[src/rtl/ecc_scalar_mul_ctrl_if.sv]
// ecc_scalar_mul_ctrl_if: host request/status and shared modular-ALU handshake bundle
interface ecc_scalar_mul_ctrl_if #(
    parameter int SCALAR_W = 255
);
    logic                start;
    logic [SCALAR_W-1:0] scalar;
    logic                busy;
    logic                done;
    logic                err;
    logic [2:0]          phase;
    logic                alu_in_valid;
    logic [1:0]          alu_in_state;
    logic                alu_keep_flag;
    logic                alu_consecutive_flag;
    logic                alu_out_ready;

    modport master (
        input  start, scalar, alu_out_ready,
        output busy, done, err, phase, alu_in_valid, alu_in_state, alu_keep_flag, alu_consecutive_flag
    );

    modport slave (
        output start, scalar, alu_out_ready,
        input  busy, done, err, phase, alu_in_valid, alu_in_state, alu_keep_flag, alu_consecutive_flag
    );
endinterface

[src/rtl/ecc_scalar_mul_ctrl.sv]
// ecc_scalar_mul_ctrl: sequences PRE, MSB-first double-and-add ladder, Fermat inversion and DIVMUL on the shared ALU with a per-op watchdog; ECC_SKIP_LEADING_ZERO_EN starts the ladder at the scalar's highest set bit
module ecc_scalar_mul_ctrl #(
    parameter int               SCALAR_W = 255,
    parameter int               INV_W    = 255,
    parameter logic [INV_W-1:0] INV_EXP  = {INV_W{1'b1}} - INV_W'(20),
    parameter int               TIMEOUT  = 15
) (
    input logic                   clk,
    input logic                   rst,
    ecc_scalar_mul_ctrl_if.master bus
);
    localparam int BW = SCALAR_W > 1 ? $clog2(SCALAR_W) : 1;
    localparam int EW = INV_W > 1 ? $clog2(INV_W) : 1;
    localparam int WW = $clog2(TIMEOUT + 1);

    typedef enum logic [2:0] {IDLE, PRE, LADDER, INV, DMUL, DONE} state_e;

    state_e              state_q, state_d;
    logic [SCALAR_W-1:0] k_q, k_d;
    logic [BW-1:0]       bit_idx_q, bit_idx_d, start_idx;
    logic [EW-1:0]       exp_idx_q, exp_idx_d;
    logic                cons_q, cons_d, keep_q, keep_d, launch_q, launch_d;
    logic [WW-1:0]       wd_q, wd_d;
    logic                busy, wd_exp, skip_ladder;

    assign busy   = state_q inside {PRE, LADDER, INV, DMUL};
    assign wd_exp = busy && !bus.alu_out_ready && wd_q == WW'(TIMEOUT - 1);

`ifdef ECC_SKIP_LEADING_ZERO_EN
    // ladder starts at the highest set bit so leading zeros are never doubled
    always_comb begin
        start_idx = '0;
        for (int i = 0; i < SCALAR_W; i++) if (bus.scalar[i]) start_idx = BW'(i);
    end
    assign skip_ladder = k_q == '0;
`else
    assign start_idx   = BW'(SCALAR_W - 1);
    assign skip_ladder = 1'b0;
`endif

    // state and datapath registers, async active-low reset
    always_ff @(posedge clk or negedge rst) begin
        if (!rst) begin
            state_q   <= IDLE;
            k_q       <= '0;
            bit_idx_q <= '0;
            exp_idx_q <= '0;
            cons_q    <= 1'b0;
            keep_q    <= 1'b0;
            launch_q  <= 1'b0;
            wd_q      <= '0;
        end else begin
            state_q   <= state_d;
            k_q       <= k_d;
            bit_idx_q <= bit_idx_d;
            exp_idx_q <= exp_idx_d;
            cons_q    <= cons_d;
            keep_q    <= keep_d;
            launch_q  <= launch_d;
            wd_q      <= wd_d;
        end
    end

    // next state; flags move on each out_ready so the chained op sees them from its first cycle
    always_comb begin
        state_d   = state_q;
        k_d       = k_q;
        bit_idx_d = bit_idx_q;
        exp_idx_d = exp_idx_q;
        cons_d    = cons_q;
        keep_d    = keep_q;
        launch_d  = 1'b0;
        wd_d      = (busy && !launch_q && !bus.alu_out_ready) ? wd_q + 1'b1 : '0;
        case (state_q)
            IDLE: if (bus.start) begin
                state_d   = PRE;
                k_d       = bus.scalar;
                bit_idx_d = start_idx;
                launch_d  = 1'b1;
            end
            PRE: if (bus.alu_out_ready) begin
                state_d  = skip_ladder ? INV : LADDER;
                launch_d = 1'b1;
                cons_d   = k_q[bit_idx_q];
                keep_d   = bit_idx_q != '0;
            end
            LADDER: if (bus.alu_out_ready) begin
                if (bit_idx_q == '0) begin
                    state_d  = INV;
                    launch_d = 1'b1;
                end else begin
                    bit_idx_d = bit_idx_q - 1'b1;
                    cons_d    = k_q[bit_idx_d];
                    keep_d    = bit_idx_d != '0;
                end
            end
            INV: if (bus.alu_out_ready) begin
                if (exp_idx_q == '0) begin
                    state_d  = DMUL;
                    launch_d = 1'b1;
                    cons_d   = 1'b0;
                    keep_d   = 1'b0;
                end else begin
                    exp_idx_d = exp_idx_q - 1'b1;
                    cons_d    = INV_EXP[exp_idx_d];
                    keep_d    = exp_idx_d != '0;
                end
            end
            DMUL: if (bus.alu_out_ready) state_d = DONE;
            default: state_d = IDLE;
        endcase
        if (state_d == INV && state_q != INV) begin
            exp_idx_d = EW'(INV_W - 1);
            cons_d    = INV_EXP[INV_W-1];
            keep_d    = INV_W > 1;
        end
        if (wd_exp) begin
            state_d  = IDLE;
            launch_d = 1'b0;
            cons_d   = 1'b0;
            keep_d   = 1'b0;
        end
    end

    // outputs decoded from registered state; err fires on the cycle the watchdog expires
    always_comb begin
        bus.phase                = state_q;
        bus.busy                 = busy;
        bus.done                 = state_q == DONE;
        bus.err                  = wd_exp;
        bus.alu_in_valid         = launch_q;
        bus.alu_in_state         = state_q == LADDER ? 2'd1 : state_q == INV ? 2'd2 : state_q == DMUL ? 2'd3 : 2'd0;
        bus.alu_keep_flag        = keep_q;
        bus.alu_consecutive_flag = cons_q;
    end
endmodule

[src/flat_wrapper.sv]
// flat-port wrapper written by rule: the top's interface ports become plain ports
module ecc_scalar_mul_ctrl_flat 
#(
    parameter int               SCALAR_W = 255,
    parameter int               INV_W    = 255,
    parameter logic [INV_W-1:0] INV_EXP  = {INV_W{1'b1}} - INV_W'(20),
    parameter int               TIMEOUT  = 15
)
  (clk, rst, bus_start, bus_scalar, bus_alu_out_ready, bus_busy, bus_done, bus_err, bus_phase, bus_alu_in_valid, bus_alu_in_state, bus_alu_keep_flag, bus_alu_consecutive_flag);
  ecc_scalar_mul_ctrl_if #(.SCALAR_W(SCALAR_W)) bus_i ();
  input logic clk;
  input logic rst;
  input wire logic [$bits(bus_i.start)-1:0] bus_start;
  input wire logic [$bits(bus_i.scalar)-1:0] bus_scalar;
  input wire logic [$bits(bus_i.alu_out_ready)-1:0] bus_alu_out_ready;
  output wire logic [$bits(bus_i.busy)-1:0] bus_busy;
  output wire logic [$bits(bus_i.done)-1:0] bus_done;
  output wire logic [$bits(bus_i.err)-1:0] bus_err;
  output wire logic [$bits(bus_i.phase)-1:0] bus_phase;
  output wire logic [$bits(bus_i.alu_in_valid)-1:0] bus_alu_in_valid;
  output wire logic [$bits(bus_i.alu_in_state)-1:0] bus_alu_in_state;
  output wire logic [$bits(bus_i.alu_keep_flag)-1:0] bus_alu_keep_flag;
  output wire logic [$bits(bus_i.alu_consecutive_flag)-1:0] bus_alu_consecutive_flag;
  assign bus_i.start = bus_start;
  assign bus_i.scalar = bus_scalar;
  assign bus_i.alu_out_ready = bus_alu_out_ready;
  assign bus_busy = bus_i.busy;
  assign bus_done = bus_i.done;
  assign bus_err = bus_i.err;
  assign bus_phase = bus_i.phase;
  assign bus_alu_in_valid = bus_i.alu_in_valid;
  assign bus_alu_in_state = bus_i.alu_in_state;
  assign bus_alu_keep_flag = bus_i.alu_keep_flag;
  assign bus_alu_consecutive_flag = bus_i.alu_consecutive_flag;
  ecc_scalar_mul_ctrl #(.SCALAR_W(SCALAR_W), .INV_W(INV_W), .INV_EXP(INV_EXP), .TIMEOUT(TIMEOUT)) u_core (.clk(clk), .rst(rst), .bus(bus_i));
endmodule
[config.mk]
export PLATFORM = asap7
export DESIGN_NAME = ecc_scalar_mul_ctrl_flat
export DESIGN_NICKNAME = d
export VERILOG_FILES = /design/src/rtl/ecc_scalar_mul_ctrl_if.sv /design/src/rtl/ecc_scalar_mul_ctrl.sv /design/src/flat_wrapper.sv
export SDC_FILE = /design/constraint.sdc
export NUM_CORES = 1
export LEC_CHECK = 0
export ABC_AREA = 1
export BUFFER_PORTS_ARGS = -buffer_cell BUFx2_ASAP7_75t_R
export CORE_ASPECT_RATIO = 1.1
export CORE_MARGIN = 1
export CORE_UTILIZATION = 30
export CORNER = WC
export DETAILED_ROUTE_END_ITERATION = 7
export PLACE_DENSITY = 0.49
export REMOVE_ABC_BUFFERS = 1
export SLEW_MARGIN = 15
export SYNTH_ARGS = -nofsm -noshare
export SYNTH_HDL_FRONTEND = slang
export SYNTH_SLANG_ARGS = --single-unit
[constraint.sdc]
# times in ps, capacitances in fF
create_clock -name clk -period 730 [get_ports clk]
set_clock_uncertainty 20 [all_clocks]
set_input_delay 73 -clock clk [delete_from_list [all_inputs] [get_ports clk]]
set_output_delay 73 -clock clk [all_outputs]
set_load 2 [all_outputs]
==> key figures, run 1 <==
STA
  • Final Hold Vio Count: 0
  • Fin crit share: 0.9829
  • RSZ-0062 raised after global routing: no
  • Final hold slack: 5.887 ps
  • Slew @ Worst Pin: 265.0 ps
  • Setup TNS: 0 ps
  • Fin crit period: 717.5 ps
  • Max Slew Vio Count: 0
  • Setup-failing EPs final: 0
  • Highest clock rate: 1394 MHz
  • Rel. slew slack: 0.1717

Clock network
  • Clk Latency, worst-skew pair: 130 ps
  • CTS tree: built
  • Root Buffer: BUFx8
  • Clk buf depth: 3
  • Num Clock Sinks: 281
  • H-tree Lvls: 1
  • CTS clock-pin slew for the worst setup and hold paths: 26 ps
  • Total CTS buffers: 19

Global route
  • Number of global-route vias before repair: 20660
  • Largest net degree at the start of global routing: 85
  • First-pass GRT wire length: 11630 microns
  • Grt ovf: 0
  • Total GRT Usage: 0.09326

Setup path
  • R2R setup slack: 13 ps
  • Max FO, Critical Path: 35
  • Worst R2R End: u_core.bus.alu_consecutive_flag
  • R2r startpoint: u_core.bit_idx_q[1]
  • CP required: 805 ps
  • Crit path capture type: register
  • Crit path DAT: 793 ps
  • Startpoint types: register
  • Worst reg-to-reg path cell count: 14
  • Kind of critical path: reg2reg

Placed design
  • Final Wtd Congestion: 0.5857
  • Port buffer count: 269
  • HPWL Detailed: 5607 microns
  • Post-Place Cells: 2669

Die
  • Die height: 32.92 microns
  • Placeable core area: 864.3 sq um
  • Die area: 991.1 sq um
  • Row Count: 114
  • Initial core utilization: 0.3017
  • IO Pins: 270
  • Die X-Extent: 30.11 microns

Synthesis
  • Post-synth top cells: NOR2x1 (353), DFFASRHQNx1 (281), AO21x1 (271)
  • Cell variety after synth: 40
  • Asr flop ratio synth: 1.000
  • Main flop type after synthesis: DFFASRHQNx1
  • Largest cells by area after synthesis: DFFASRHQNx1 (41%), NOR2x1 (12%), AOI22x1 (11%), AO21x1 (9.1%), AOI21x1 (6.5%)
  • Top-count cell post-synth: NOR2x1
  • Area leader, netlist: DFFASRHQNx1
  • Sequential fraction of the synthesis area: 0.4086
  • Synth warn: 1
  • Synthesized instance count: 1916
  • Share of the synthesized area in the top cell type: 0.4086
  • Cell Area, Synth: 260.7 sq um
  • Syn_area_per_cell: 0.1361 sq um
  • Yosys reg bits: 281

Final layout
  • Area delta synth->final: 34.39%
  • Register area: 106.5 sq um
  • Multi-input logic area: 131.3 sq um
  • # fillers: 4434
  • Share of layout cells above drive strength 1: 0.3458
  • NumNets Final: 3298
  • Final core utilization: 0.4054
  • Fin cells: 3337
  • Ant. Diodes: 0

Worst hold path
  • Worst Hold End: u_core.k_q[46]
  • Hold Crit Start: bus_scalar[46]
  • Hold WC Path Type: in2reg
  • WHS Path Cells: 4

Detailed routing
  • DR vias: 21930
  • Via density: 6.571
  • Initial drt markers: 443
  • Router iterations before antenna repair: 4
  • Drt wl/cell: 2.333 microns
  • Final ANT Viol Nets: 0
  • Final WL: 7786 microns
  • DRC: 0

Power
  • Leak: 3306 nW
  • Power per Cell Area: 7201 nW/um^2
  • Worst ir drop on vdd: 2712 uV

Flow run
  • Max Cap Violations: 0

Status
  • Status: finished clean
critical path, cell delays in order (launching register included):
cell and delay (ps):
DFFASRHQNx1 153, AND2x4 58, BUFx6f 46, BUFx16f 49
BUFx24 57, AOI22x1 27, AOI21x1 28, NOR3x1 31
NAND2x1 32, AOI21x1 23, NAND2x1 33, AOI22x1 26
OAI21x1 22, OAI21x1 24, NAND2x2 18
placed cells by master (no fill, tap or decap), types with 4 or more instances in the layout:
master	synthesis	routed
BUFx2	101	928
NOR2x1	353	352
DFFASRHQNx1	281	281
TIEHIx1	1	281
AO21x1	271	271
INVx1	259	257
AOI22x1	190	190
AOI21x1	146	146
OAI21x1	90	90
NAND2x1	47	47
OAI22x1	22	22
BUFx16f	0	17
OA21x2	16	16
NAND3x1	15	15
AND2x2	14	14
AND3x1	14	14
NOR3x1	12	12
BUFx5	2	12
BUFx3	24	8
BUFx6f	3	8
XOR2x2	7	7
INVx2	6	6
BUFx8	0	6
AO22x1	4	4
OA22x2	4	4
NAND2x2	4	4
OR4x1	4	4
INVx3	1	4
BUFx10	0	4
flip-flops by register name (all words and copies together), names as in the netlist:
signal                           flops
u_core.wd_q                          4
u_core.bus.phase                     3
u_core.k_q                         255
u_core.bus.alu_keep_flag             1
u_core.bit_idx_q                     8
u_core.exp_idx_q                     8
u_core.bus.alu_consecutive_flag      1
u_core.bus.alu_in_valid              1
how the worst max path moves through the flow:
stage | from | end
global route | u_core.bit_idx_q[1] | u_core.bus.alu_consecutive_flag
floorplan | u_core.bus.phase[1] | u_core.bit_idx_q[0]
detailed placement | u_core.bit_idx_q[0] | u_core.bus.alu_consecutive_flag
global placement | u_core.bit_idx_q[0] | u_core.bus.alu_consecutive_flag
CTS | u_core.bit_idx_q[0] | u_core.bus.alu_consecutive_flag
finish | u_core.bit_idx_q[1] | u_core.bus.alu_consecutive_flag
logic make-up (layout without fill, tap and decap cells):
| logic type | after synthesis | after routing | synth area share |
|---|---|---|---|
| XOR/XNOR | 9 | 9 | 0.005536 |
| AND/OR/NAND/NOR | 474 | 474 | 0.1691 |
| buffers and inverters | 403 | 1258 | 0.08802 |
| flip-flops | 281 | 281 | 0.4086 |
| AO/OA/AOI/OAI | 748 | 748 | 0.3286 |
| other | 1 | 281 | 0.0001678 |
timing repair:
| item | CTS | global route |
|---|---|---|
| setup buffers | 0 | 3 |
| setup endpoints to repair | 0 | 1 |
| hold buffers | 542 | 88 |
| hold endpoints to repair | 328 | 55 |
cell type report:
class                   instances  area share
multi-input cells            1231      0.3746
repair buffers                959      0.2054
tie cells                     281     0.03508
clock buffers                  25     0.01918
clock inverters                 8    0.004203
inverters                     266     0.03371
flip-flops and latches        281      0.3040
well taps                     286     0.02380
per-stage QoR:
stage,cell area (sq um),power (mW),setup slack [ps]
finish,350.4,2.523,12.50
global route,350.4,2.631,0.009937
CTS,343.0,2.515,8.227
detailed placement,295.2,2.106,16.73
global placement,295.2,2.101,21.99
floorplan,261.8,2.022,-2587
metal layers:
layer	part of all wire	routed length [microns]	vias to the layer above	global-route usage
M7	0	0	-	0
M6	0	0	0	0
M5	0.028	215	0	0.01669
M4	0.067	518	188	0.01893
M3	0.50	3912	1016	0.1969
M2	0.40	3140	12370	0.2206
M1	-	-	8354	-
report_power, final:
part | switching, mW | internal [mW] | total, mW | leakage, nW
Combinational | 0.810 | 0.625 | 1.44 | 2490
Sequential | 0.184 | 0.605 | 0.789 | 659
Clock | 0.140 | 0.157 | 0.297 | 159
Total | 1.13 | 1.39 | 2.52 | 3310
(Power assumes the default switching activity.)
==> inputs of run 2 (changes only) <==
MAX_ROUTING_LAYER = M5   (was not set)
==> key figures, run 2 (synthesized netlist as in run 1, its figures left out) <==
Final layout
  • Ant. Diodes: 0 (unchanged)
  • Max reg flops: 255 (unchanged)
  • Commonest non-fill, non-tap cell in the layout: BUFx2
  • NumNets Final: 3267 (-0.94%)
  • Commonest non-fill, non-tap cells in the layout: BUFx2 (899), NOR2x1 (352), DFFASRHQNx1 (281), TIEHIx1 (281), AO21x1 (271)
  • Largest regs: u_core.k_q x255, u_core.bit_idx_q x8, u_core.exp_idx_q x8
  • Share of layout cells above drive strength 1: 0.3386 (-0.007153)
  • Final instance area: 346.7 sq um (-1.0%)
  • Area delta synth->final: 32.98%
  • # fillers: 4507 (+1.6%)
  • Register name with the most flops: u_core.k_q

STA
  • RSZ-0062 raised after global routing: no
  • Fin crit period: 696.9 ps (-20.63 ps)
  • Rel. slew slack: 0.1167 (-0.05504)
  • Setup TNS: 0 ps (unchanged)
  • Final setup margin: 33.13 ps (+20.63 ps)
  • Fin crit share: 0.9546 (-0.02826)
  • Slew @ Worst Pin: 282.7 ps (+17.61 ps)
  • Highest clock rate: 1435 MHz (+3.0%)
  • Final Hold Vio Count: 0 (unchanged)
  • Max Slew Vio Count: 0 (unchanged)
  • Setup-failing EPs final: 0 (unchanged)

Global route
  • Grt ovf: 0 (unchanged)
  • Total GRT Usage: 0.1213 (+0.02801)
  • Largest net degree at the start of global routing: 81 (-4.7%)
  • First-pass GRT wire length: 11650 microns (+0.15%)
  • Number of global-route vias before repair: 20540 (-0.56%)

Die
  • Die height: 32.92 microns (unchanged)
  • Die X-Extent: 30.11 microns (unchanged)
  • Placeable core area: 864.3 sq um (unchanged)
  • Row Count: 114 (unchanged)
  • IO Pins: 270 (unchanged)
  • Die area: 991.1 sq um (unchanged)
  • Initial core utilization: 0.3017 (unchanged)

Clock network
  • Clk Latency, worst-skew pair: 130 ps (about the same)
  • CTS tree: built
  • Root Buffer: BUFx8
  • Total CTS buffers: 19 (unchanged)
  • CTS clock-pin slew for the worst setup and hold paths: 26 ps (about the same)
  • Clk buf depth: 3 (unchanged)
  • H-tree Lvls: 1 (unchanged)
  • Num Clock Sinks: 281 (unchanged)

Detailed routing
  • Router iterations before antenna repair: 5 (+1)
  • Final ANT Viol Nets: 0 (unchanged)
  • DRC: 0 (unchanged)
  • Final WL: 7724 microns (-0.80%)
  • Via density: 6.586 (+0.23%)
  • DR vias: 21760 (-0.76%)
  • Drt wl/cell: 2.338 microns (+0.19%)
  • Initial drt markers: 485 (+9.5%)

Setup path
  • CP max stage delay: 162 ps (+8 ps)
  • Crit path DAT: 775 ps (-18 ps)
  • Max FO, Critical Path: 15 (-57%)
  • CP required: 808 ps (+3 ps)
  • R2r startpoint: u_core.bit_idx_q[0]
  • R2R setup slack: 33 ps (+21 ps)
  • Worst reg-to-reg path cell count: 14 (unchanged)
  • Kind of critical path: reg2reg
  • Worst path cell trace: INVx3 -> NOR2x1 -> BUFx6f -> BUFx2 -> AOI22x1 -> AO21x1 -> AO21x1 -> AOI21x1 -> OAI21x1 -> NAND2x1 -> NAND2x1 -> AOI21x1 -> OAI21x1 -> NAND2x2
  • Startpoint types: register
  • Crit path capture type: register
  • Worst R2R End: u_core.bus.alu_consecutive_flag
  • Slowest CP cell: DFFASRHQNx1

Placed design
  • Final Wtd Congestion: 0.6252 (+6.7%)
  • DP Area: 295.7 sq um (+0.19%)
  • Pre-CTS WS: 39.24 ps (+22.51 ps)
  • Port buffer count: 269 (unchanged)
  • HPWL Detailed: 5617 microns (+0.18%)

Power
  • Total Power: 2.493 mW (-1.2%)
  • Leak: 3247 nW (-1.8%)
  • Power per Cell Area: 7190 nW/um^2 (-0.16%)
  • Worst ir drop on vdd: 3053 uV (+13%)

Worst hold path
  • WHS Path Cells: 4 (unchanged)
  • Hold WC Path Type: in2reg
  • Hold Crit Start: bus_scalar[16]
  • Worst Hold End: u_core.k_q[16]

Flow run
  • Max Cap Violations: 0 (unchanged)

Status
  • Status: finished clean
==> run 2: cell types whose count changed in the layout (fill, tap and decap cells not counted), sizes merged <==
cell | previous run | this run
CKINVDC | 3 | 0
BUF | 984 | 954
==> run 2: stage by stage <==
step	utilization	hold slack (ps)	cells
floorplan	-	24.75	2059
finish	0.4011	4.294	3304
global placement	0.3421	60.83	2673
detailed placement	0.3421	62.10	2673
global route	0.4011	0.04464	3304
CTS	0.3963	-45.86	3246
==> run 2: power breakdown <==
part	switching [mW]	internal [mW]	leakage, nW	total, mW
registers	0.182	0.605	659	0.788
logic	0.811	0.607	2440	1.42
clock network	0.133	0.152	150	0.285
total	1.13	1.36	3250	2.49
==> run 2: cell type report <==
type / instances / area, sq um / area share
clock buffers: 26 / 6.707 / 0.01934
inverters: 266 / 11.81 / 0.03406
flip-flops and latches: 281 / 106.5 / 0.3072
well taps: 286 / 8.340 / 0.02405
clock inverters: 5 / 0.4520 / 0.001304
multi-input cells: 1231 / 131.3 / 0.3786
repair buffers: 928 / 69.33 / 0.2000
tie cells: 281 / 12.29 / 0.03545
==> run 2: repair_timing <==
action                                  CTS  global route
setup buffers                             0             0
endpoints found under the setup margin    0             0
hold buffers                            542            58
endpoints found under the hold margin   321            35
==> run 2: worst max-delay path by stage <==
stage	from	end	slack, ps	cells past startpoint
after global routing	u_core.bit_idx_q[0]	u_core.bus.alu_consecutive_flag	5	15
final	u_core.bit_idx_q[0]	u_core.bus.alu_consecutive_flag	33	14
after detailed placement	u_core.bit_idx_q[0]	u_core.bus.alu_consecutive_flag	39	14
after CTS	u_core.bit_idx_q[0]	u_core.bus.alu_consecutive_flag	39	14
after global placement	u_core.bit_idx_q[0]	u_core.bus.alu_consecutive_flag	46	14
after floorplan	u_core.bus.phase[1]	u_core.bit_idx_q[0]	-2587	7
==> run 2: critical path, delay by kind of cell, from the launching register on <==
kind            cells  cell delay (ps)
compound gates      7              197
buf+inv             3              182
flops               1              162
simple gates        4              101
==> run 2: layer usage <==
layer | vias to the layer above | wire [microns] | track usage
M1 | 8290 | - | -
M2 | 12290 | 3209 | 0.2268
M3 | 1004 | 3840 | 0.1951
M4 | 181 | 488 | 0.01538
M5 | 0 | 186 | 0.01434
M6 | 0 | 0 | -
M7 | - | 0 | -
==> inputs of run 3 (changes only) <==
GPL_TIMING_DRIVEN = 0   (was not set)
==> key figures, run 3 (synthesized netlist as in run 1, its figures left out) <==
Status
  • Status: finished clean

Power
  • Worst ir drop on vdd: 2096 uV (-31%)
  • Power per Cell Area: 7363 nW/um^2 (+2.4%)
  • Leak: 4111 nW (+27%)

Setup path
  • Crit path DAT: 801 ps (+26 ps)
  • Kind of critical path: reg2reg
  • CP required: 807 ps (about the same)
  • R2R setup slack: 6 ps (-27 ps)
  • Max FO, Critical Path: 8 (-7)
  • Startpoint types: register
  • Crit path capture type: register

Clock network
  • Clk Latency, worst-skew pair: 131 ps (about the same)
  • Num Clock Sinks: 281 (unchanged)
  • CTS tree: built
  • CTS clock-pin slew for the worst setup and hold paths: 25 ps (about the same)
  • Clk buf depth: 3 (unchanged)
  • Total CTS buffers: 20 (+1)
  • Root Buffer: BUFx8
  • H-tree Lvls: 1 (unchanged)

Final layout
  • Ant. Diodes: 0 (unchanged)
  • Largest regs: u_core.k_q x255, u_core.bit_idx_q x8, u_core.exp_idx_q x8
  • Final core utilization: 0.4379 (+0.03672)
  • NumNets Final: 3487 (+6.7%)
  • Max reg flops: 255 (unchanged)
  • Share of layout cells above drive strength 1: 0.3862 (+0.04755)
  • Commonest non-fill, non-tap cell in the layout: BUFx2
  • Register name with the most flops: u_core.k_q
  • Area delta synth->final: 45.16%
  • Commonest non-fill, non-tap cells in the layout: BUFx2 (1005), NOR2x1 (350), DFFASRHQNx1 (281), TIEHIx1 (281), AO21x1 (271)

STA
  • Final Hold Vio Count: 0 (unchanged)
  • Final setup margin: 5.702 ps (-27.43 ps)
  • Highest clock rate: 1381 MHz (-3.8%)
  • RSZ-0062 raised after global routing: yes
  • Rel. slew slack: 0.3024 (+0.1857)
  • Setup-failing EPs final: 0 (unchanged)
  • Fin crit period: 724.3 ps (+27.43 ps)
  • Fin crit share: 0.9922 (+0.03758)
  • Max Slew Vio Count: 0 (unchanged)
  • Slew @ Worst Pin: 223.2 ps (-59.43 ps)

Die
  • Row Count: 114 (unchanged)
  • IO Pins: 270 (unchanged)
  • Die X-Extent: 30.11 microns (unchanged)
  • Die height: 32.92 microns (unchanged)
  • Initial core utilization: 0.3017 (unchanged)
  • Die area: 991.1 sq um (unchanged)
  • Placeable core area: 864.3 sq um (unchanged)

Global route
  • First-pass GRT wire length: 11950 microns (+2.5%)
  • Total GRT Usage: 0.1259 (+0.004605)
  • Grt ovf: 0 (unchanged)
  • Number of global-route vias before repair: 21310 (+3.8%)
  • Largest net degree at the start of global routing: 57 (-30%)

Detailed routing
  • Router iterations before antenna repair: 4 (-1)
  • WL M2: 3193 microns (-0.50%)
  • DRC: 0 (unchanged)
  • Final ANT Viol Nets: 0 (unchanged)
  • Initial drt markers: 331 (-32%)
  • M4 wire len: 550 microns (+13%)
  • Via density: 6.453 (-2.0%)
  • Drt wl/cell: 2.266 microns (-3.1%)
  • M3 wire length: 4030 microns (+4.9%)
  • DR vias: 22770 (+4.6%)
  • Final WL: 7994 microns (+3.5%)

Placed design
  • HPWL Detailed: 5917 microns (+5.3%)
  • Final Wtd Congestion: 0.5815 (-7.0%)
  • Pre-CTS WS: -236.2 ps (-275.5 ps)
  • Port buffer count: 269 (unchanged)

Worst hold path
  • Hold WC Path Type: in2reg

Flow run
  • Max Cap Violations: 0 (unchanged)
[run 3: cell types whose count changed in the layout (fill, tap and decap cells not counted), moves of 14 or more]
| cell | previous run | this run |
|---|---|---|
| BUFx6f | 11 | 47 |
| BUFx2 | 899 | 1005 |
| BUFx5 | 14 | 0 |
| BUFx10 | 1 | 17 |
| BUFx12 | 0 | 26 |
| BUFx4f | 0 | 35 |
[run 3: area by class of cell]
class                   count  area [sq um]
clock buffers              31         8.194
flip-flops and latches    281         106.5
fillers                  4414         485.8
repair buffers           1147         98.11
multi-input cells        1231         131.5
tie cells                 281         12.29
inverters                 266         12.77
clock inverters             5        0.7582
well taps                 286         8.340
[run 3: critical path, stage by stage (launching register included)]
cell and delay, ps:
DFFASRHQNx1 101, BUFx6f 43, BUFx6f 35, BUFx6f 35
NOR2x2 27, BUFx6f 41, BUFx4f 40, BUFx4f 41
BUFx6f 36, AOI22x1 20, AOI21x1 26, OAI21x1 24
AOI21x1 22, NAND2x1 33, NAND2x1 38, AOI22x1 31
OAI21x1 24, OAI21x1 23, NAND2x2 18
[run 3: path summary, 6_finish.rpt]
kind / from / to / cells after the start
max reg2reg: u_core.bit_idx_q[1] / u_core.bus.alu_consecutive_flag / 18
min reg2reg: u_core.exp_idx_q[6] / u_core.exp_idx_q[6] / 1
max in group asynchronous: rst / u_core.bus.alu_in_valid / 7
max: u_core.bit_idx_q[1] / u_core.bus.alu_consecutive_flag / 18
min in group asynchronous: rst / u_core.k_q[111] / 5
min: bus_scalar[102] / u_core.k_q[102] / 4
[run 3: through the flow]
stage / hold WS (ps) / cell area, sq um / power (mW) / setup TNS [ps] / std cells
2_1_floorplan: 24.75 / 261.8 / 2.022 / -659296 / 2059
3_3_place_gp: 60.48 / 289.7 / 1.910 / -924431 / 2614
3_5_place_dp: 62.46 / 313.2 / 2.253 / -413.5 / 2745
4_1_cts: -52.51 / 366.4 / 2.770 / 0 / 3366
5_1_grt: -0.3488 / 378.5 / 2.908 / -18.51 / 3528
6_report: 7.228 / 378.5 / 2.786 / 0 / 3528
[run 3: metal layers]
metal	track usage	part of all wire
M2	0.2239	0.40
M5	0.01665	0.028
M6	-	0
M3	0.2069	0.50
M7	-	0
M4	0.02069	0.069
[run 3: timing repair]
item | 4_1_cts | 5_1_grt
pin swaps | 7 | 5
setup buffers | 26 | 3
endpoints found under the setup margin | 9 | 10
endpoints found under the hold margin | 313 | 74
hold buffers | 562 | 159
[run 3: power by group]
part	total [mW]	internal [mW]	switching, mW
registers	0.766	0.605	0.160
clock network	0.328	0.187	0.140
logic	1.69	0.806	0.884
